This run uses the IHP SG13G2 PDK with a modified .lib file. The gates' delay, capacitance and power values were changed, so the results differ from those of the original IHP SG13G2. The other PDK files (.lef, .gds, wire RC) are unchanged.

File: config.mk
export PLATFORM = ihp-sg13g2
export DESIGN_NAME = conv3_stream_ctrl
export DESIGN_NICKNAME = d
export VERILOG_FILES = /design/src/rtl/conv3_pkg.sv /design/src/rtl/conv3_res_fifo.sv /design/src/rtl/conv3_stream_ctrl.sv
export SDC_FILE = /design/constraint.sdc
export NUM_CORES = 1
export LEC_CHECK = 0
export BUFFER_PORTS_ARGS = -buffer_cell sg13g2_buf_2
export CAP_MARGIN = 0
export CORE_ASPECT_RATIO = 1.4
export CORE_UTILIZATION = 40
export CTS_CLUSTER_DIAMETER = 80
export DETAILED_ROUTE_END_ITERATION = 10
export LIB_FILES = /design/modified/sg13g2_stdcell_typ_1p20V_25C.lib
export SLEW_MARGIN = 40
export SYNTH_ARGS = -nofsm -noshare
export SYNTH_HDL_FRONTEND = slang
export SYNTH_SLANG_ARGS = --single-unit
export TNS_END_PERCENT = 50
File: constraint.sdc
create_clock -name clk -period 6.2 [get_ports clk]
set_clock_uncertainty 0.2 [all_clocks]
set_input_delay 1.24 -clock clk [delete_from_list [all_inputs] [get_ports clk]]
set_output_delay 1.24 -clock clk [all_outputs]
set_load 0.03 [all_outputs]
File: src/rtl/conv3_pkg.sv
// Shared widths, defaults and state encoding
// for the 3-tap convolution stream controller.
package conv3_pkg;
   localparam int DW         = 4;
   localparam int KW         = 4;
   localparam int RW         = 10;
   localparam int LENW       = 8;
   localparam int LAT_DEF    = 2;
   localparam int FDEPTH_DEF = 4;

   typedef enum logic [2:0] {
      IDLE,
      LOAD,
      STREAM,
      DRAIN,
      DONE
   } state_t;
endpackage

File: src/rtl/conv3_res_fifo.sv
// Synchronous result FIFO with async reset,
// occupancy count and pointers wrapping at DEPTH.
module conv3_res_fifo
   import conv3_pkg::*;
#(
   parameter int DEPTH = FDEPTH_DEF,
   parameter int W     = RW,
   localparam int AW   = (DEPTH > 1) ? $clog2(DEPTH) : 1,
   localparam int CW   = $clog2(DEPTH + 1)
) (
   input  logic          clk,
   input  logic          rst,
   input  logic          push,
   input  logic [W-1:0]  din,
   input  logic          pop,
   output logic [W-1:0]  dout,
   output logic          full,
   output logic          empty,
   output logic [CW-1:0] count
);
   logic [W-1:0]  mem [DEPTH];
   logic [AW-1:0] wr_ptr;
   logic [AW-1:0] rd_ptr;
   logic [CW-1:0] cnt;
   logic          do_push;
   logic          do_pop;

   function automatic logic [AW-1:0] nxt(
      input logic [AW-1:0] p
   );
      return (p == AW'(DEPTH - 1)) ? '0 : p + 1'b1;
   endfunction

   assign empty   = (cnt == '0);
   assign full    = (cnt == CW'(DEPTH));
   assign count   = cnt;
   assign do_pop  = pop && !empty;
   assign do_push = push && (!full || do_pop);
   assign dout    = empty ? '0 : mem[rd_ptr];

   // pointer and occupancy bookkeeping
   always_ff @(posedge clk or posedge rst) begin
      if (rst) begin
         wr_ptr <= '0;
         rd_ptr <= '0;
         cnt    <= '0;
      end else begin
         if (do_push) wr_ptr <= nxt(wr_ptr);
         if (do_pop)  rd_ptr <= nxt(rd_ptr);
         unique case ({do_push, do_pop})
            2'b10:   cnt <= cnt + 1'b1;
            2'b01:   cnt <= cnt - 1'b1;
            default: cnt <= cnt;
         endcase
      end
   end

   // storage array, contents need no reset
   always_ff @(posedge clk) begin
      if (do_push) mem[wr_ptr] <= din;
   end
endmodule

File: src/rtl/conv3_stream_ctrl.sv
// Frame controller feeding an external 3-tap
// datapath and buffering its results with credits.
module conv3_stream_ctrl
   import conv3_pkg::*;
#(
   parameter int LAT    = LAT_DEF,
   parameter int FDEPTH = FDEPTH_DEF
) (
   input  logic            clk,
   input  logic            rst,
   input  logic            start,
   input  logic [LENW-1:0] len,
   input  logic [3*KW-1:0] k_in,
   input  logic            s_valid,
   input  logic [DW-1:0]   s_data,
   output logic            s_ready,
   output logic [KW-1:0]   kernel_0,
   output logic [KW-1:0]   kernel_1,
   output logic [KW-1:0]   kernel_2,
   output logic [DW-1:0]   data,
   output logic            dp_en,
   input  logic [RW-1:0]   result,
   output logic            m_valid,
   output logic [RW-1:0]   m_result,
   input  logic            m_ready,
   output logic            busy,
   output logic            done
);
   localparam int CW = $clog2(FDEPTH + 1);

   state_t          state;
   logic [LENW-1:0] remaining;
   logic [LAT-1:0]  pipe;
   logic [DW-1:0]   data_q;
   logic [CW-1:0]   fcount;
   logic            ffull;
   logic            fempty;
   logic [CW:0]     used;
   logic            accept;

   // slots already claimed: buffered plus in flight
   always_comb begin
      used = {1'b0, fcount};
      for (int i = 0; i < LAT; i++) begin
         used = used + {{CW{1'b0}}, pipe[i]};
      end
   end

   assign s_ready = (state == STREAM)
                 && (remaining != '0)
                 && (used < (CW + 1)'(FDEPTH))
                 && !ffull;
   assign accept  = s_valid && s_ready;
   assign dp_en   = accept;
   assign data    = accept ? s_data : data_q;
   assign m_valid = !fempty;
   assign busy    = (state != IDLE);
   assign done    = (state == DONE);

   // last accepted sample, held through bubbles
   always_ff @(posedge clk or posedge rst) begin
      if (rst) data_q <= '0;
      else if (accept) data_q <= s_data;
   end

   // tag pipeline tracking datapath latency
   always_ff @(posedge clk or posedge rst) begin
      if (rst) begin
         pipe <= '0;
      end else begin
         pipe[0] <= accept;
         for (int i = 1; i < LAT; i++) begin
            pipe[i] <= pipe[i-1];
         end
      end
   end

   // frame sequencing, kernel and length capture
   always_ff @(posedge clk or posedge rst) begin
      if (rst) begin
         state     <= IDLE;
         remaining <= '0;
         kernel_0  <= '0;
         kernel_1  <= '0;
         kernel_2  <= '0;
      end else begin
         unique case (state)
            IDLE: begin
               if (start) begin
                  state     <= LOAD;
                  remaining <= len;
                  kernel_0  <= k_in[KW-1:0];
                  kernel_1  <= k_in[2*KW-1:KW];
                  kernel_2  <= k_in[3*KW-1:2*KW];
               end
            end
            LOAD: begin
               state <= (remaining != '0) ? STREAM : DONE;
            end
            STREAM: begin
               if (accept) begin
                  remaining <= remaining - 1'b1;
                  if (remaining == LENW'(1)) state <= DRAIN;
               end
            end
            DRAIN: begin
               if (pipe == '0 && fempty) state <= DONE;
            end
            DONE: begin
               state <= IDLE;
            end
            default: state <= IDLE;
         endcase
      end
   end

   conv3_res_fifo #(
      .DEPTH (FDEPTH),
      .W     (RW)
   ) u_fifo (
      .clk   (clk),
      .rst   (rst),
      .push  (pipe[LAT-1]),
      .din   (result),
      .pop   (m_ready),
      .dout  (m_result),
      .full  (ffull),
      .empty (fempty),
      .count (fcount)
   );
endmodule

File: ihp-sg13g2_excerpts/config.mk
# Excerpt of ihp-sg13g2/config.mk
# A value set with ?= is a default, which the design's own settings replace.
export DONT_USE_CELLS += \
sg13g2_lgcp_1 \
sg13g2_sighold \
sg13g2_slgcp_1 \
sg13g2_dfrbp_2
export CORE_MARGIN ?= 17.5
export PLACE_DENSITY ?= 0.65
export MIN_ROUTING_LAYER    ?= Metal2
export MAX_ROUTING_LAYER    ?= Metal5
File: ihp-sg13g2_excerpts/tech.lef
# Excerpt of ihp-sg13g2/lef/sg13g2_tech.lef
LAYER Metal1
  TYPE ROUTING ;
  DIRECTION HORIZONTAL ;
  PITCH 0.42 ;
  WIDTH 0.16 ;
END Metal1
LAYER Metal2
  TYPE ROUTING ;
  DIRECTION VERTICAL ;
  PITCH 0.48 ;
  WIDTH 0.20 ;
END Metal2
LAYER Metal3
  TYPE ROUTING ;
  DIRECTION HORIZONTAL ;
  PITCH 0.42 ;
  WIDTH 0.20 ;
END Metal3
LAYER Metal4
  TYPE ROUTING ;
  DIRECTION VERTICAL ;
  PITCH 0.48 ;
  WIDTH 0.20 ;
END Metal4
LAYER Metal5
  TYPE ROUTING ;
  DIRECTION HORIZONTAL ;
  PITCH 0.42 ;
  WIDTH 0.20 ;
END Metal5
# Excerpt of ihp-sg13g2/lef/sg13g2_stdcell.lef
SITE CoreSite
  CLASS CORE ;
  SIZE 0.48 BY 3.78 ;
END CoreSite
File: ihp-sg13g2_excerpts/setRC.tcl
# Excerpt of ihp-sg13g2/setRC.tcl
# Resistance in kohm and capacitance in pF, per um of wire. Final timing uses extracted values instead.
set_layer_rc -layer Metal2 -resistance 2.53519E-03 -capacitance 1.69121E-04
set_layer_rc -layer Metal3 -resistance 1.54329E-03 -capacitance 1.82832E-04
set_layer_rc -layer Metal4 -resistance 6.31424E-04 -capacitance 1.66454E-04
set_layer_rc -layer Metal5 -resistance 6.84051E-04 -capacitance 8.57431E-05
set_wire_rc -signal -resistance 2.07259E-03 -capacitance 1.73072E-04
set_wire_rc -clock -resistance 2.48603E-03 -capacitance 1.44812E-04
File: ihp-sg13g2_excerpts/modified/cells.lib
/* Modified .lib (not the original IHP SG13G2 values) */
/* An excerpt, not the whole library; the values are the modified ones that the flow read. Cells:
   for some kinds of gate, the type with the most total area after synthesis (run 1). Some cells of
   the worst setup path after layout (run 1) are included. Some of that path's arcs have their delay
   table, with only the index points near the path's slews and loads. Of an arc's conditions, only
   those that set its delay on the path are kept. The other tables are samples, cut to their first
   index points. Other cells, attributes and tables are omitted. */
/* /design/modified/sg13g2_stdcell_typ_1p20V_25C.lib (modified) */
library (sg13g2_stdcell_typ_1p20V_25C) {
  delay_model : table_lookup;
  capacitive_load_unit (1,pf);
  leakage_power_unit : "1pW";
  time_unit : "1ns";
  voltage_unit : "1V";
  nom_voltage : 1.2;
  power_lut_template (POWER_7x7ds1) {
    variable_1 : input_transition_time;
    variable_2 : total_output_net_capacitance;
  }
  lu_table_template (TIMING_DELAY_7x7ds1) {
    variable_1 : input_net_transition;
    variable_2 : total_output_net_capacitance;
  }
  power_lut_template (passive_POWER_7x1ds1) {
    variable_1 : input_transition_time;
  }
  cell (sg13g2_a22oi_1) {
    area : 10.8486;
    cell_leakage_power : 112.481;
    pin (Y) {
      direction : "output";
      function : "!((A1*A2)+(B1*B2))";
      timing () {
        related_pin : "A1";
        timing_sense : negative_unate;
        timing_type : combinational;
        cell_rise (TIMING_DELAY_7x7ds1) {
          index_1 ("0.0186, 0.0966");
          index_2 ("0.001, 0.0234");
          values ( \
            "0.0957133, 0.328423", \
            "0.14519, 0.387375" \
          );
        }
      }
    }
    pin (A1) {
      direction : "input";
      capacitance : 0.00217253;
    }
    pin (A2) {
      direction : "input";
      capacitance : 0.00216698;
    }
    pin (B1) {
      direction : "input";
      capacitance : 0.00212651;
    }
    pin (B2) {
      direction : "input";
      capacitance : 0.00211077;
    }
  }
  cell (sg13g2_and3_1) {
    area : 12.7008;
    cell_leakage_power : 79.1975;
    pin (X) {
      direction : "output";
      function : "(A*B*C)";
      timing () {
        related_pin : "B";
        timing_sense : positive_unate;
        timing_type : combinational;
        cell_rise (TIMING_DELAY_7x7ds1) {
          index_1 ("0.0186, 0.0966");
          index_2 ("0.001, 0.0234");
          values ( \
            "0.156586, 0.275824", \
            "0.205054, 0.325431" \
          );
        }
      }
    }
    pin (A) {
      direction : "input";
      capacitance : 0.00202858;
    }
    pin (B) {
      direction : "input";
      capacitance : 0.00201153;
    }
    pin (C) {
      direction : "input";
      capacitance : 0.00201798;
    }
  }
  cell (sg13g2_buf_1) {
    area : 7.2576;
    cell_leakage_power : 108.111;
    pin (X) {
      direction : "output";
      function : "A";
      timing () {
        related_pin : "A";
        timing_sense : positive_unate;
        timing_type : combinational;
        cell_rise (TIMING_DELAY_7x7ds1) {
          index_1 ("0.0966, 0.174, 0.3294");
          index_2 ("0.039, 0.0648");
          values ( \
            "0.194804, 0.267337", \
            "0.216486, 0.289142", \
            "0.248648, 0.320975" \
          );
        }
      }
    }
    pin (A) {
      direction : "input";
      capacitance : 0.00201442;
    }
  }
  cell (sg13g2_buf_2) {
    area : 9.072;
    pin (X) {
      direction : "output";
      function : "A";
      timing () {
        related_pin : "A";
        timing_sense : positive_unate;
        timing_type : combinational;
        cell_fall (TIMING_DELAY_7x7ds1) {
          index_1 ("0.0186, 0.0966, 0.174");
          index_2 ("0.001, 0.0468, 0.078");
          values ( \
            "0.0616582, 0.123794, 0.159283", \
            "0.098302, 0.16175, 0.197326", \
            "0.122394, 0.187766, 0.223496" \
          );
        }
      }
    }
    pin (A) {
      direction : "input";
      capacitance : 0.00233114;
    }
  }
  cell (sg13g2_dfrbpq_1) {
    area : 48.9888;
    cell_leakage_power : 290.994;
    pin (Q) {
      direction : "output";
      function : "IQ";
      timing () {
        related_pin : "CLK";
        timing_sense : non_unate;
        timing_type : rising_edge;
        cell_rise (TIMING_DELAY_7x7ds1) {
          index_1 ("0.0186, 0.0966");
          index_2 ("0.001, 0.0234, 0.039");
          values ( \
            "0.246973, 0.350058, 0.418498", \
            "0.306335, 0.410329, 0.478952" \
          );
        }
      }
    }
    pin (CLK) {
      direction : "input";
      capacitance : 0.00207726;
      internal_power () {
        rise_power (passive_POWER_7x1ds1) {
          index_1 ("0.0186, 0.0966, 0.174");
          values ( \
            "0.0140294, 0.0135388, 0.0135724" \
          );
        }
      }
    }
    pin (D) {
      direction : "input";
      capacitance : 0.00106471;
    }
    pin (RESET_B) {
      direction : "input";
      capacitance : 0.00381499;
    }
    ff (IQ,IQN) {
      clear : "RESET_B'";
      clocked_on : "CLK";
      next_state : "D";
    }
  }
  cell (sg13g2_inv_1) {
    area : 5.4432;
    cell_leakage_power : 59.853;
    pin (Y) {
      direction : "output";
      function : "!(A)";
    }
    pin (A) {
      direction : "input";
      capacitance : 0.00194987;
    }
  }
  cell (sg13g2_inv_4) {
    area : 10.8864;
    pin (Y) {
      direction : "output";
      function : "!(A)";
      timing () {
        related_pin : "A";
        timing_sense : negative_unate;
        timing_type : combinational;
        cell_rise (TIMING_DELAY_7x7ds1) {
          index_1 ("0.3294, 0.6408, 1.263");
          index_2 ("0.001, 0.0936");
          values ( \
            "0.0712295, 0.328899", \
            "0.0848754, 0.445104", \
            "0.0971622, 0.59526" \
          );
        }
      }
    }
    pin (A) {
      direction : "input";
      capacitance : 0.00763035;
    }
  }
  cell (sg13g2_mux2_1) {
    area : 18.144;
    cell_leakage_power : 248.802;
    pin (X) {
      direction : "output";
      function : "(!S*A0)+(S*A1)";
      internal_power () {
        related_pin : "S";
        rise_power (POWER_7x7ds1) {
          index_1 ("0.0186, 0.0966, 0.174");
          index_2 ("0.001, 0.0234, 0.039");
          values ( \
            "0.0134336, 0.0139969, 0.0140376", \
            "0.0132984, 0.0138332, 0.0139196", \
            "0.0132523, 0.0136822, 0.0137734" \
          );
        }
      }
    }
    pin (A0) {
      direction : "input";
      capacitance : 0.00261372;
    }
    pin (A1) {
      direction : "input";
      capacitance : 0.00271153;
    }
    pin (S) {
      direction : "input";
      capacitance : 0.00474729;
    }
  }
  cell (sg13g2_mux2_2) {
    area : 19.9584;
    pin (X) {
      direction : "output";
      function : "(!S*A0)+(S*A1)";
      timing () {
        related_pin : "S";
        timing_sense : negative_unate;
        timing_type : combinational;
        when : "(A0 * !A1)";
        cell_fall (TIMING_DELAY_7x7ds1) {
          index_1 ("0.174, 0.3294, 0.6408");
          index_2 ("0.001, 0.0468, 0.078");
          values ( \
            "0.382031, 0.522031, 0.589684", \
            "0.436573, 0.576496, 0.643808", \
            "0.516182, 0.655841, 0.723917" \
          );
        }
      }
    }
    pin (A0) {
      direction : "input";
      capacitance : 0.00260576;
    }
    pin (A1) {
      direction : "input";
      capacitance : 0.00270275;
    }
    pin (S) {
      direction : "input";
      capacitance : 0.00473965;
    }
  }
  cell (sg13g2_nand3_1) {
    area : 9.072;
    cell_leakage_power : 68.876;
    pin (Y) {
      direction : "output";
      function : "!(A*B*C)";
      timing () {
        related_pin : "B";
        timing_sense : negative_unate;
        timing_type : combinational;
        cell_fall (TIMING_DELAY_7x7ds1) {
          index_1 ("0.0186, 0.0966, 0.174");
          index_2 ("0.001, 0.0234");
          values ( \
            "0.0964998, 0.341444", \
            "0.143535, 0.403748", \
            "0.174551, 0.460846" \
          );
        }
      }
    }
    pin (A) {
      direction : "input";
      capacitance : 0.00270698;
    }
    pin (B) {
      direction : "input";
      capacitance : 0.00282892;
    }
    pin (C) {
      direction : "input";
      capacitance : 0.00280042;
    }
  }
  cell (sg13g2_nor2b_1) {
    area : 9.072;
    cell_leakage_power : 106.812;
    pin (Y) {
      direction : "output";
      function : "!(A+!B_N)";
      timing () {
        related_pin : "A";
        timing_sense : negative_unate;
        timing_type : combinational;
        cell_rise (TIMING_DELAY_7x7ds1) {
          index_1 ("0.0186, 0.0966");
          index_2 ("0.001, 0.0234, 0.039");
          values ( \
            "0.0455654, 0.216834, 0.33315", \
            "0.0751478, 0.262334, 0.378799" \
          );
        }
      }
    }
    pin (A) {
      direction : "input";
      capacitance : 0.00266037;
    }
    pin (B_N) {
      direction : "input";
      capacitance : 0.002062;
    }
  }
  cell (sg13g2_o21ai_1) {
    area : 9.072;
    cell_leakage_power : 74.7176;
    pin (Y) {
      direction : "output";
      function : "!((A1+A2)*B1)";
      timing () {
        related_pin : "A1";
        timing_sense : negative_unate;
        timing_type : combinational;
        cell_rise (TIMING_DELAY_7x7ds1) {
          index_1 ("0.0186, 0.0966");
          index_2 ("0.001, 0.0234");
          values ( \
            "0.12633, 0.422655", \
            "0.180208, 0.4839" \
          );
        }
      }
      internal_power () {
        related_pin : "B1";
        rise_power (POWER_7x7ds1) {
          index_1 ("0.0186, 0.0966");
          index_2 ("0.001, 0.0234");
          values ( \
            "0.00298622, 0.00389179", \
            "0.00271579, 0.0034756" \
          );
        }
      }
    }
    pin (A1) {
      direction : "input";
      capacitance : 0.00279839;
    }
    pin (A2) {
      direction : "input";
      capacitance : 0.0027727;
    }
    pin (B1) {
      direction : "input";
      capacitance : 0.00266399;
    }
  }
  cell (sg13g2_or2_1) {
    area : 9.072;
    cell_leakage_power : 82.7244;
    pin (X) {
      direction : "output";
      function : "(A+B)";
      timing () {
        related_pin : "A";
        timing_sense : positive_unate;
        timing_type : combinational;
        cell_rise (TIMING_DELAY_7x7ds1) {
          index_1 ("0.0186, 0.0966");
          index_2 ("0.001, 0.0234");
          values ( \
            "0.0772224, 0.167607", \
            "0.128137, 0.219238" \
          );
        }
      }
    }
    pin (A) {
      direction : "input";
      capacitance : 0.00182687;
    }
    pin (B) {
      direction : "input";
      capacitance : 0.00169987;
    }
  }
  cell (sg13g2_tiehi) {
    area : 7.2576;
    cell_leakage_power : 36.001;
    pin (L_HI) {
      direction : "output";
      function : "1";
    }
  }
  cell (sg13g2_xnor2_1) {
    area : 14.5152;
    cell_leakage_power : 171.395;
    pin (Y) {
      direction : "output";
      function : "!(A^B)";
      timing () {
        related_pin : "A";
        timing_sense : non_unate;
        timing_type : combinational;
        cell_rise (TIMING_DELAY_7x7ds1) {
          index_1 ("0.0186, 0.0966, 0.174");
          index_2 ("0.001, 0.0234");
          values ( \
            "0.0957371, 0.32809", \
            "0.144211, 0.384706", \
            "0.174323, 0.433606" \
          );
        }
      }
    }
    pin (A) {
      direction : "input";
      capacitance : 0.00399147;
    }
    pin (B) {
      direction : "input";
      capacitance : 0.0036127;
    }
  }
}
Results with the modified .lib:
After elaboration in Yosys (flattened, before gate mapping)
Memory sizes are Yosys's and may differ from the RTL's.
Index checks and enable logic that the tools add are counted.
{"block": "word_totals", "inputBits": 39, "ramBits": 40, "output_inout_bits": 31, "mem_count": 1, "ff_bits": 36, "wordCells": 69}
{"block": "op_classes", "n_addsub": 7, "n_reduce_logical": 20, "eq_ne": 14, "n_lt_le_gt_ge": 1, "mux": 16}
{"name": "u_fifo.mem", "depth": 4, "word_bits": 10, "read_ports": 1, "rd_ports_with_merged_regs": 0, "write_ports": 1, "line_no": "conv3_res_fifo.sv:21", "rtl": "logic [W-1:0] mem [DEPTH];"}
{"cell": "two-way mux 8 bit", "n": 2}
{"cell": "one-hot mux 8 bit (2 select lines)", "n": 1}
{"cell": "two-way mux 3 bit", "n": 5}
{"cell": "one-hot mux 3 bit (4 select lines)", "n": 1}
{"cell": "two-way mux 10 bit", "n": 1}
{"cell": "equality test 8 x 1 -> 1 bit, second input constant", "n": 1}
{"cell": "nonzero test 8 bit", "n": 1}
{"cell": "subtractor 8 x 1 -> 8 bit, second input constant", "n": 1}
{"cell": "logical AND 1 bit", "n": 7}
{"cell": "equality test 2 bit, second input constant", "n": 3}
{"cell": "equality test 3 x 2 -> 1 bit, second input constant", "n": 2}
{"cell": "equality test 3 bit, second input constant", "n": 2}
{"cell": "zero test 3 bit", "n": 2}
{"cell": "!= test 2 bit, second input constant", "n": 3}
{"cell": "one-hot mux 3 bit (2 select lines)", "n": 1}
{"cell": "adder 2 x 1 -> 2 bit, second input constant", "n": 2}
{"cell": "adder 3 x 1 -> 4 bit", "n": 1}
{"cell": "adder 4 x 1 -> 4 bit", "n": 1}
{"cell": "< comparator 4 x 3 -> 1 bit, second input constant", "n": 1}
{"cell": "two-way mux 2 bit", "n": 2}
{"cell": "two-way mux 4 bit", "n": 1}
{"cell": "AND reduction 4 bit", "n": 1}
{"cell": "nonzero test 2 bit", "n": 2}
{"cell": "adder 3 x 1 -> 3 bit, second input constant", "n": 1}
{"cell": "other kinds (11)", "n": 13}

Longest topological paths before layout
Gate-level depths: netlist (run 1).
{"block": "logic_depth", "word_depth": 8, "mapped_depth": 8, "mapped_depth_nobuf": 6}

Modules after synthesis
Synthesis (run 1) repeated with hierarchy kept, for this count alone.
{"block": "hier_totals", "hier_cells": 306, "hier_area_um2": 6716.7}
{"mod": "conv3_res_fifo", "cells_per_inst": 157, "area_per_inst_um2": 4058.8, "n_inst": 1, "seq_area_each_um2": 2302.5}
{"mod": "conv3_stream_ctrl", "cells_per_inst": 149, "area_per_inst_um2": 2657.9, "n_inst": 1, "seq_area_each_um2": 1420.7}

Worst setup path before layout (run 1)
Ideal clock, no wire load.
{"block": "synth_timing", "path_type": "in2out", "start": "input port s_valid", "end": "output port data[0]", "stages": 5, "path_buffers": 1, "path_slack_ns": 2.450, "arrival_time_ns": 2.310, "required_ns": 4.760, "path_cell_list": "and3_1 > nand3_1 > inv_4 > buf_8 > mux2_2"}
{"block": "synth_between", "elab_chain_cells": 2}
{"element": "start: declaration", "line_no": "conv3_stream_ctrl.sv:14", "rtl": "input logic s_valid,"}
{"element": "logical AND 1 bit", "line_no": "conv3_stream_ctrl.sv:53", "rtl": "assign accept = s_valid && s_ready;"}
{"element": "named net dp_en", "line_no": "conv3_stream_ctrl.sv:21", "rtl": "output logic dp_en,"}
{"element": "two-way mux 4 bit"}
{"element": "end: declaration", "line_no": "conv3_stream_ctrl.sv:20", "rtl": "output logic [DW-1:0] data,"}
The timed path passes the listed nets, and every way through them passes these cells.

Worst setup path after layout (run 1)
{"block": "layout_timing", "start": "input port s_valid", "end": "output port data[3]"}
{"block": "layout_between", "elab_chain_cells": 2}
{"element": "logical AND 1 bit", "line_no": "conv3_stream_ctrl.sv:53"}
{"element": "two-way mux 4 bit"}
No other way between the ends.

The excerpt's cells in the synthesized netlist (run 1)
{"cell_type": "dfrbpq_1", "n": 76, "area_um2": 3723.1}
{"cell_type": "mux2_1", "n": 52, "area_um2": 943.5}
{"cell_type": "o21ai_1", "n": 21, "area_um2": 190.5}
{"cell_type": "nor2b_1", "n": 12, "area_um2": 108.9}
{"cell_type": "mux2_2", "n": 5, "area_um2": 99.8}
{"cell_type": "buf_1", "n": 13, "area_um2": 94.3}
{"cell_type": "nand3_1", "n": 9, "area_um2": 81.6}
{"cell_type": "a22oi_1", "n": 7, "area_um2": 75.9}
{"cell_type": "inv_1", "n": 12, "area_um2": 65.3}
{"cell_type": "and3_1", "n": 5, "area_um2": 63.5}
{"cell_type": "xnor2_1", "n": 4, "area_um2": 58.1}
{"cell_type": "or2_1", "n": 2, "area_um2": 18.1}
{"cell_type": "inv_4", "n": 1, "area_um2": 10.9}
{"cell_type": "tiehi", "n": 1, "area_um2": 7.3}
{"cell_type": "types not in the excerpt (17)", "n": 75, "area_um2": 1068.7}
{"cell_type": "all cells", "n": 295, "area_um2": 6609.6}

Worst setup path after layout (run 1), arc by arc
With extracted wires. A load is pins plus wire; the timer also models wire resistance, so a delay can differ from the table's value at that load.
{"block": "layout_launch", "path_type": "in2out", "input_arrival_ns": 1.2400}
{"cell_type": "buf_2", "arc": "A->X", "edge_in_out": "rise->rise", "input_wire_delay_ns": 0.0000, "in_slew_ns": 0.0001, "output_load_pF": 0.0078, "arc_delay_ns": 0.0581, "out_arrival_ns": 1.2981}
{"cell_type": "and3_1", "arc": "B->X", "edge_in_out": "rise->rise", "input_wire_delay_ns": 0.0001, "in_slew_ns": 0.0267, "output_load_pF": 0.0051, "arc_delay_ns": 0.1837, "out_arrival_ns": 1.4819}
{"cell_type": "nand3_1", "arc": "B->Y", "edge_in_out": "rise->fall", "input_wire_delay_ns": 0.0000, "in_slew_ns": 0.0686, "output_load_pF": 0.0167, "arc_delay_ns": 0.3055, "out_arrival_ns": 1.7875}
{"cell_type": "inv_4", "arc": "A->Y", "edge_in_out": "fall->rise", "input_wire_delay_ns": 0.0001, "in_slew_ns": 0.3463, "output_load_pF": 0.0189, "arc_delay_ns": 0.1229, "out_arrival_ns": 1.9105}
{"cell_type": "buf_1", "arc": "A->X", "edge_in_out": "rise->rise", "input_wire_delay_ns": 0.0001, "in_slew_ns": 0.1093, "output_load_pF": 0.0412, "arc_delay_ns": 0.2040, "out_arrival_ns": 2.1145}
{"cell_type": "mux2_2", "arc": "S->X", "edge_in_out": "rise->fall", "input_wire_delay_ns": 0.0011, "in_slew_ns": 0.1749, "output_load_pF": 0.0065, "arc_delay_ns": 0.3992, "out_arrival_ns": 2.5148}
{"cell_type": "buf_2", "arc": "A->X", "edge_in_out": "fall->fall", "input_wire_delay_ns": 0.0001, "in_slew_ns": 0.0737, "output_load_pF": 0.0327, "arc_delay_ns": 0.1308, "out_arrival_ns": 2.6457}
{"block": "layout_capture", "arrival_time_ns": 2.6461, "required_ns": 4.7600, "path_slack_ns": 2.1139}

Results with the modified .lib:
==> summary.txt, run 1 <==
Run status
  – Status: finished, violations left
  – Failing checks: max-fanout violations

Yosys
  – Cells after Synth: 295
  – Most used DFF post-synth: dfrbpq_1
  – Synth unique cells: 31
  – #FFs+latches synth: 76
  – Leading area contributor after synthesis: dfrbpq_1
  – Commonest cells post-synth: dfrbpq_1 (76), mux2_1 (52), o21ai_1 (21)
  – Syn avg cell area: 22.41 um^2
  – Most numerous cell in the Yosys netlist: dfrbpq_1
  – Cell area after synthesis: 6610 um^2
  – Seq/Total Area, Yosys: 0.5633
  – Top cell type's share of synthesized area: 0.5633
  – Top cells by area, synth: dfrbpq_1 (56%), mux2_1 (14%), mux4_1 (5.8%)
  – Ys Warns: 1

Global routing
  – All-Layer GR Usage: 0.05978
  – Vias in the first global route: 2,695
  – Initial antenna violation count: 0
  – First-pass GRT wire length: 17,680 um
  – Overflow after GRT: 0
  – Largest net degree at the start of global routing: 17

Route
  – Via count: 2,547
  – Top sig layer: Metal5
  – Drt drc: 0
  – Post-route ant nets: 0
  – Detailed Route WL: 11,170 um
  – Pre-Repair DR Iteration Count: 4
  – DR WL Metal3: 4762 um
  – Metal4 routed WL: 181 um
  – Vias per Instance: 5.979
  – WL/cell: 26.23 um
  – Metal2 wire length: 6225 um
  – Iteration-0 DRC Markers: 71

Floorplan
  – Std-Cell Rows: 39
  – # IOs: 70
  – Die W: 143.6 um
  – Core box area: 15,920 um^2
  – Die area: 26,880 um^2
  – Starting Density: 0.4152
  – Die height: 187.1 um
  – Tap Cells: 0

Clocking
  – Inserted Clock Buffers: 17
  – Clk pin slew, worst setup/hold paths: 0.03 ns
  – Latest clock arrival within the worst-skew pair: 0.28 ns
  – PostCTS Resize Cnt: 0
  – Post-CTS Setup Inserts: 0
  – Hold buffer count at cts: 0
  – CTS tree: done
  – # clock sinks: 76
  – CTS HTree Levels: 4
  – Root buf cell: buf_8
  – Max Root-Sink Buffers: 2

Worst setup path
  – CP Capture Type: output pin
  – Cell repeated most along the worst path: buf_2
  – Crit Reg-Reg Endpoint: remaining[3]$_DFFE_PP0P_
  – Worst path cell trace: buf_2 > and3_1 > nand3_1 > inv_4 > buf_1 > mux2_2 > buf_2
  – CP Launch Type: primary input
  – Setup slack, reg-to-reg: 3.37 ns
  – R2R depth: 8
  – Delay-heaviest family, CP: buffers and inverters
  – WS Path Type: in -> out
  – Critical path arrival: 2.65 ns
  – Buf/Inv on CP: 4
  – Reg2reg start: remaining[5]$_DFFE_PP0P_
  – Crit-path max cell delay: 0.40 ns
  – Maximum fanout along the worst path: 6
  – Slowest cell on crit path: mux2_2
  – CP Data Required Time: 4.76 ns

Placement
  – Placement Cell Area: 7472 um^2
  – Final GP Congestion: 0.5248
  – Port bufs: 69
  – Post-DP HPWL: 8673 um
  – Cells after DPL: 405

Layout
  – N_diodes: 0
  – Fill cells: 874
  – Share of cells above drive strength 1: 0.2300
  – Finished Cell Area: 8257 um^2
  – Synth-to-layout area growth: 24.92%
  – NumNets Final: 463
  – Final non-filler cell total: 426

Min path
  – Hold Crit Start: pipe[0]$_DFF_PP0_
  – Min-delay worst type: reg -> reg
  – Worst Hold Depth: 0
  – Worst-case hold path end point: pipe[1]$_DFF_PP0_

Power and ir drop
  – Maximum vdd drop: 0.003751 V
  – Switching pwr: 544.0 uW
  – Internal Power: 2.102 mW
  – Combinational power share: 0.296
  – Leakage Power: 354.5 nW
  – Sw Ratio: 0.2056
  – Sequential share of power: 0.508
  – Power Density: 320.4 nW/um^2
  – Clock Power Share: 0.196
  – Pwr Total: 2.646 mW

Timing
  – Fin Setup TNS: 0 ns
  – Fin crit period: 4.086 ns
  – Final Max Tran Viols: 0
  – Final hold viol count: 0
  – RSZ-0062 raised after global routing: no
  – Crit share post-route: 0.6591
  – Worst-margin pin slew: 0.7448 ns
  – Slew Limit Headroom: 0.7029
  – Max-fanout violation count: 1
  – Final setup fails: 0
  – Max Freq: 244.7 MHz

Flow run
  – Max Cap Violations: 0
## cell usage in the layout, fill, tap and decap left out, types with 2 or more instances in the layout
cell	instances
a21o_1	4
a21oi_1	7
a221oi_1	2
a22oi_1	7
and2_1	5
and3_1	5
buf_1	21
buf_16	16
buf_2	73
dfrbpq_1	76
inv_1	12
mux2_1	52
mux2_2	5
mux4_1	10
nand2_1	9
nand2b_1	3
nand3_1	9
nand3b_1	3
nand4_1	7
nor2_1	8
nor2b_1	12
nor3_1	7
o21ai_1	21
or2_1	2
tiehi	40
xnor2_1	4
## logic make-up after synthesis
family          count (synthesis)  share of synthesized area
mux                            67                     0.2155
xor+xnor                        5                    0.01098
other cells                     1                   0.001098
buf+inv                        32                    0.04173
simple gates                   73                     0.1054
compound gates                 41                    0.06200
flops                          76                     0.5633
## area by class of cell
cell class              count  area [um^2]  share of cell area
flip-flops and latches     76         3723              0.4509
multi-input cells         186         2604              0.3153
clock buffers              21        785.6             0.09514
repair buffers             90        778.4             0.09427
tie cells                  40        290.3             0.03516
inverters                  13        76.20            0.009229
## power by group through the flow
stage	sequential, mW	clock (mW)	combinational [mW]
4_1_cts	1.35	0.528	0.792
3_3_place_gp	1.35	0	0.775
6_report	1.34	0.519	0.782
5_1_grt	1.37	0.548	0.841
3_5_place_dp	1.35	0	0.787
2_1_floorplan	1.35	0	0.606
## stage by stage
step	utilization	hold WS, ns	worst slack, ns
2_1_floorplan	-	0.1148	2.450
3_3_place_gp	0.4693	0.1256	2.136
3_5_place_dp	0.4693	0.1442	2.096
4_1_cts	0.5186	0.1685	2.096
5_1_grt	0.5186	0.1888	1.938
6_report	0.5186	0.1509	2.114
## state kept, by name (all words and copies together), names as in the netlist
name and count:
u_fifo.count 3, kernel_1 4, pipe 2, state 3, u_fifo.rd_ptr 2, u_fifo.mem 40, remaining 8, kernel_0 4
data_q 4, kernel_2 4, u_fifo.wr_ptr 2
## worst max-delay path by stage
stage                                   from  endpoint  slack [ns]  depth (start not counted)
CTS                                  s_valid   data[0]        2.10                          7
global placement                     s_valid   data[0]        2.14                          7
finish                               s_valid   data[3]        2.11                          7
detailed placement                   s_valid   data[1]        2.10                          7
floorplan                            s_valid   data[0]        2.45                          5
global route        remaining[5]$_DFFE_PP0P_   data[1]        1.94                          7
## routing by layer
layer	global-route usage	vias up
Metal5	0	-
Metal1	-	1354
Metal2	0.1530	1147
Metal4	0.002212	2
Metal3	0.09059	44
(Power assumes the default switching activity.)
==> run 2, diff against run 1 <==
- clock period: 6.2 -> 3.6 ns (I/O delays scaled with it)
Results with the modified .lib:
==> run 2 against run 1 <==
Net effect:
- the flow still finishes with violations (max-fanout violations)
- non-clock buffer count increased by 3
- utilization increased by 0.15 points
- sequential power increased by 72%
- die area unchanged
- clock power increased by 72%
- setup slack got worse by 1.8 ns
- highest routed layer is now Metal4
==> summary.txt, run 2 (synthesis gave the netlist of run 1 again) <==
Flow run
  – Max Cap Violations: 0 (unchanged)

Placement
  – Final GP Congestion: 0.5222 (-0.50%)
  – Port bufs: 69 (unchanged)
  – Post-Place Setup Slack: 0.6091 ns (-1.486 ns)
  – Post-DP HPWL: 8412 um (-3.0%)

Clocking
  – Latest clock arrival within the worst-skew pair: 0.28 ns (about the same)
  – CTS HTree Levels: 4 (unchanged)
  – Post-CTS Setup Inserts: 0 (unchanged)
  – Clk pin slew, worst setup/hold paths: 0.03 ns (about the same)
  – Hold buffer count at cts: 0 (unchanged)
  – # clock sinks: 76 (unchanged)
  – CTS tree: done
  – Max Root-Sink Buffers: 2 (unchanged)
  – Inserted Clock Buffers: 17 (unchanged)
  – Root buf cell: buf_8
  – PostCTS Resize Cnt: 0 (unchanged)

Timing
  – Crit share post-route: 0.9067
  – Final setup fails: 0 (unchanged)
  – Max Freq: 306.3 MHz
  – Fin Setup TNS: 0 ns (unchanged)
  – Worst-margin pin slew: 0.5892 ns (-0.1556 ns)
  – Fin crit period: 3.264 ns
  – Final worst slack: 0.3357 ns (-1.778 ns)
  – Final Max Tran Viols: 0 (unchanged)
  – Max-fanout violation count: 1 (unchanged)
  – Slew Limit Headroom: 0.7650 (+0.06207)
  – RSZ-0062 raised after global routing: no
  – Final hold viol count: 0 (unchanged)

Layout
  – Share of cells above drive strength 1: 0.2308 (+0.0007223)
  – Largest Register: u_fifo.mem
  – NumNets Final: 466 (+0.65%)
  – Most common cell after layout, fill and taps aside: dfrbpq_1
  – Synth-to-layout area growth: 25.28%
  – N_diodes: 0 (unchanged)
  – Top flop regs: u_fifo.mem x40, remaining x8
  – Commonest cells after routing, fill and taps aside: dfrbpq_1 (76), buf_2 (74), mux2_1 (52), tiehi (40), buf_1 (23)
  – Largest register FFs: 40 (unchanged)

Worst setup path
  – CP Capture Type: output pin
  – Slowest cell on crit path: a221oi_1
  – Critical path arrival: 2.34 ns (-0.31 ns)
  – Reg2reg start: u_fifo.count[1]$_DFFE_PP0P_
  – Worst path cell trace: and2_1 > a221oi_1 > nand3_1 > inv_4 > buf_2 > mux2_2 > buf_2
  – Critical Path Sink: data[0]
  – Setup slack, reg-to-reg: 1.20 ns (-2.17 ns)
  – Delay-heaviest family, CP: simple AND/OR/NAND/NOR gates
  – Crit Reg-Reg Endpoint: u_fifo.mem[1][8]$_DFFE_PP_
  – CP Launch Type: register
  – R2R depth: 7 (-1)
  – Crit-path max cell delay: 0.39 ns (about the same)
  – Maximum fanout along the worst path: 8 (+2)
  – WS Path Type: reg -> out
  – Worst setup path start: pipe[1]$_DFF_PP0_
  – Buf/Inv on CP: 3 (-1)
  – CP Data Required Time: 2.68 ns (-2.08 ns)
  – Cell repeated most along the worst path: buf_2
  – WP depth: 7 (unchanged)

Min path
  – Min-delay worst type: reg -> reg

Run status
  – Status: finished, violations left
  – Failing checks: max-fanout violations

Power and ir drop
  – Power Density: 547.8 nW/um^2 (+71%)
  – Maximum vdd drop: 0.004004 V (+6.7%)
  – Leakage Power: 355.2 nW (+0.18%)

Global routing
  – Largest net degree at the start of global routing: 17 (unchanged)
  – First-pass GRT wire length: 17,500 um (-0.98%)
  – Vias in the first global route: 2,763 (+2.5%)
  – Overflow after GRT: 0 (unchanged)
  – All-Layer GR Usage: 0.05952 (-0.0002638)
  – Initial antenna violation count: 0 (unchanged)

Floorplan
  – Die height: 187.1 um (unchanged)
  – Die area: 26,880 um^2 (unchanged)
  – Die W: 143.6 um (unchanged)
  – # IOs: 70 (unchanged)
  – Std-Cell Rows: 39 (unchanged)
  – Tap Cells: 0 (unchanged)
  – Core box area: 15,920 um^2 (unchanged)
  – Starting Density: 0.4152 (unchanged)

Route
  – Via count: 2,511 (-1.4%)
  – Post-route ant nets: 0 (unchanged)
  – Vias per Instance: 5.853 (-2.1%)
  – Drt drc: 0 (unchanged)
  – Pre-Repair DR Iteration Count: 4 (unchanged)
  – WL/cell: 25.59 um (-2.4%)
  – Detailed Route WL: 10,980 um (-1.7%)
  – Iteration-0 DRC Markers: 114 (+61%)
run 2: worst min path at each step:
stage / from / end / depth (start not counted)
after floorplan: pipe[0]$_DFF_PP0_ / pipe[1]$_DFF_PP0_ / 0
after global placement: pipe[0]$_DFF_PP0_ / pipe[1]$_DFF_PP0_ / 0
after detailed placement: pipe[0]$_DFF_PP0_ / pipe[1]$_DFF_PP0_ / 0
after CTS: pipe[0]$_DFF_PP0_ / pipe[1]$_DFF_PP0_ / 0
after global routing: pipe[0]$_DFF_PP0_ / pipe[1]$_DFF_PP0_ / 0
final: pipe[0]$_DFF_PP0_ / pipe[1]$_DFF_PP0_ / 0
run 2: area by class of cell:
class / count / area [um^2]
inverters: 13 / 76.20
repair buffers: 93 / 802.0
fillers: 862 / 7640
tie cells: 40 / 290.3
multi-input cells: 186 / 2604
flip-flops and latches: 76 / 3723
clock buffers: 21 / 785.6
run 2: per-stage QoR:
stage / instance area (um^2) / power [mW] / hold slack (ns) / std cells / utilization
6_report: 8281 / 4.537 / 0.1380 / 429 / 0.5201
5_1_grt: 8281 / 4.739 / 0.1478 / 429 / 0.5201
4_1_cts: 8281 / 4.584 / 0.1396 / 429 / 0.5201
3_5_place_dp: 7495 / 3.676 / 0.1283 / 408 / 0.4708
3_3_place_gp: 7495 / 3.656 / 0.1252 / 408 / 0.4708
2_1_floorplan: 6893 / 3.372 / 0.1148 / 334 / -
run 2: layer usage:
layer / global-route usage / vias up / routed length, um
Metal1: - / 1358 / -
Metal2: 0.1462 / 1111 / 5878
Metal3: 0.09677 / 42 / 4826
Metal4: 0 / 0 / 275
Metal5: 0 / - / 0
run 2: power breakdown:
| part | internal (mW) | switching, mW | total (mW) |
|---|---|---|---|
| Clock | 0.655 | 0.235 | 0.891 |
| Sequential | 2.16 | 0.155 | 2.31 |
| Combinational | 0.806 | 0.527 | 1.33 |
run 2: worst register-to-register path, stage delays in order (launching register included):
cell	delay [ns]
dfrbpq_1	0.28
buf_1	0.17
nor2_1	0.08
nand3b_1	0.12
nand3_1	0.33
nor2_1	0.37
buf_1	0.28
mux2_1	0.38
==> run 3, diff against run 2 <==
- CORE_ASPECT_RATIO: 1.4 -> 0.9
- GPL_TIMING_DRIVEN: default -> 0
Results with the modified .lib:
==> run 3 against run 2 <==
Net effect:
- via count up 4.2%
- largest power group unchanged
- clock-buffer cell count did not move
- flip-flop and latch count did not move
- critical endpoint is now data[1]
- non-clock buffer count rose by 22
- sequential power barely moved
- power fell by 6.5%
- die area fell by 0.43%
- the run still ends with max-fanout violations unresolved
==> summary.txt, run 3 (synthesis gave the netlist of run 1 again) <==
Worst setup path
  – CP Data Required Time: 2.68 ns (about the same)
  – CP Launch Type: register
  – WS Path Type: reg -> out
  – Worst path cell trace: buf_8 > buf_1 > and2_1 > a221oi_1 > buf_1 > nand3_1 > buf_1 > inv_4 > buf_8 > buf_1 > mux2_2 > buf_2
  – Cell repeated most along the worst path: buf_1
  – CP Capture Type: output pin
  – Maximum fanout along the worst path: 8 (unchanged)
  – Slowest cell on crit path: mux2_2
  – Crit-path max cell delay: 0.40 ns (about the same)
  – Critical path arrival: 2.42 ns (+0.08 ns)

Timing
  – Fin Setup TNS: 0 ns (unchanged)
  – Final hold viol count: 0 (unchanged)
  – Max Freq: 299.3 MHz (-2.3%)
  – Fin crit period: 3.341 ns (+0.07686 ns)
  – Final setup fails: 0 (unchanged)
  – Worst-margin pin slew: 0.3519 ns (-0.2373 ns)
  – Crit share post-route: 0.9281 (+0.02135)
  – Final Max Tran Viols: 0 (unchanged)
  – Slew Limit Headroom: 0.8597 (+0.09466)
  – Max-fanout violation count: 1 (unchanged)
  – RSZ-0062 raised after global routing: no

Global routing
  – Vias in the first global route: 2,817 (+2.0%)
  – All-Layer GR Usage: 0.06372 (+0.004201)
  – First-pass GRT wire length: 18,820 um (+7.5%)
  – Largest net degree at the start of global routing: 17 (unchanged)
  – Overflow after GRT: 0 (unchanged)
  – Initial antenna violation count: 0 (unchanged)

Route
  – Vias per Instance: 5.800 (-0.90%)
  – Iteration-0 DRC Markers: 83 (-27%)
  – Via count: 2,616 (+4.2%)
  – Post-route ant nets: 0 (unchanged)
  – Detailed Route WL: 11,940 um (+8.7%)
  – WL/cell: 26.47 um (+3.4%)
  – Drt drc: 0 (unchanged)
  – Pre-Repair DR Iteration Count: 4 (unchanged)

Clocking
  – Latest clock arrival within the worst-skew pair: 0.32 ns (+0.04 ns)
  – CTS HTree Levels: 4 (unchanged)
  – Root buf cell: buf_4
  – Hold buffer count at cts: 0 (unchanged)
  – CTS tree: done
  – Clk pin slew, worst setup/hold paths: 0.03 ns (about the same)
  – # clock sinks: 76 (unchanged)
  – PostCTS Resize Cnt: 0 (unchanged)
  – Inserted Clock Buffers: 17 (unchanged)
  – Max Root-Sink Buffers: 2 (unchanged)

Layout
  – Synth-to-layout area growth: 23.20%
  – Layout Utilization: 0.5152 (-0.004903)
  – N_diodes: 0 (unchanged)
  – Largest register FFs: 40 (unchanged)
  – Largest Register: u_fifo.mem
  – Commonest cells after routing, fill and taps aside: dfrbpq_1 (76), buf_2 (73), mux2_1 (52), buf_1 (40), tiehi (40)
  – Finished Cell Area: 8143 um^2 (-1.7%)
  – Share of cells above drive strength 1: 0.2306 (about the same)
  – Fill cells: 888 (+3.0%)
  – Most common cell after layout, fill and taps aside: dfrbpq_1
  – NumNets Final: 488 (+4.7%)
  – Top flop regs: u_fifo.mem x40, remaining x8

Power and ir drop
  – Pwr Total: 4.243 mW (-6.5%)
  – Leakage Power: 346.0 nW (-2.6%)
  – Maximum vdd drop: 0.004091 V (+2.2%)
  – Power Density: 521.1 nW/um^2 (-4.9%)

Run status
  – Status: finished, violations left
  – Failing checks: max-fanout violations

Floorplan
  – Std-Cell Rows: 31 (-21%)
  – Starting Density: 0.4182 (+0.003050)
  – Core box area: 15,810 um^2 (-0.73%)
  – Die W: 170.5 um (+19%)
  – Die height: 157.0 um (-16%)
  – Die area: 26,760 um^2 (-0.43%)
  – Tap Cells: 0 (unchanged)
  – # IOs: 70 (unchanged)

Placement
  – Placement Cell Area: 7664 um^2 (+2.3%)
  – Post-DP HPWL: 9177 um (+9.1%)
  – Final GP Congestion: 0.4615 (-12%)
  – Port bufs: 69 (unchanged)

Flow run
  – Max Cap Violations: 0 (unchanged)

Min path
  – Min-delay worst type: reg -> reg
-- run 3: cell count changes in the layout (fill, tap and decap cells not counted) --
cell	previous run	this run
buf_1	23	40
buf_8	1	18
buf_16	16	0
buf_4	0	5
buf_2	74	73
-- run 3: cell type report --
| cell class | instances | area [um^2] | share of cell area |
|---|---|---|---|
| repair buffers | 96 | 821.9 | 0.1009 |
| inverters | 13 | 76.20 | 0.009358 |
| flip-flops and latches | 76 | 3723 | 0.4572 |
| clock buffers | 21 | 428.2 | 0.05258 |
| plain buffers | 19 | 199.6 | 0.02451 |
| multi-input cells | 186 | 2604 | 0.3197 |
| tie cells | 40 | 290.3 | 0.03565 |
-- run 3: timing repair --
action                                  4_1_cts  5_1_grt
pin swaps                                     1        2
endpoints found under the setup margin        4        2
setup buffers                                 2        5
-- run 3: worst paths after layout --
| check | from | endpoint | slack, ns | cells after the start |
|---|---|---|---|---|
| max | u_fifo.count[1]$_DFFE_PP0P_ | data[1] | 0.26 | 12 |
| min | pipe[0]$_DFF_PP0_ | pipe[1]$_DFF_PP0_ | 0.16 | 0 |
| max reg2reg | u_fifo.count[1]$_DFFE_PP0P_ | remaining[5]$_DFFE_PP0P_ | 1.20 | 12 |
| min reg2reg | pipe[0]$_DFF_PP0_ | pipe[1]$_DFF_PP0_ | 0.16 | 0 |
| max in group asynchronous | rst | remaining[2]$_DFFE_PP0P_ | 2.07 | 5 |
| min in group asynchronous | rst | remaining[7]$_DFFE_PP0P_ | 0.61 | 3 |
-- run 3: per-stage QoR --
step | hold slack (ns) | instances | worst slack [ns]
floorplan | 0.1148 | 334 | 0.8561
global placement | 0.1307 | 403 | 0.4940
detailed placement | 0.1363 | 423 | 0.08414
CTS | 0.1506 | 446 | 0.01871
global route | 0.1794 | 451 | 0.03465
finish | 0.1557 | 451 | 0.2589
-- run 3: report_power, final --
| group | internal, mW | total (mW) | switching, mW |
|---|---|---|---|
| Combinational | 0.844 | 1.42 | 0.574 |
| Clock | 0.340 | 0.532 | 0.191 |
| Sequential | 2.16 | 2.29 | 0.138 |
| Total | 3.34 | 4.24 | 0.903 |
-- run 3: critical path: cells and delay by family (launching register included) --
family          cells  cell delay, ns
buf+inv             8            0.91
mux                 1            0.40
simple gates        2            0.30
flops               1            0.28
compound gates      1            0.21
-- run 3: per-layer routing --
metal,global-route usage,share of wire,wire [um]
Metal2,0.1593,0.54,6442
Metal3,0.1018,0.45,5356
Metal4,0,0.012,138
Metal5,0,0,0
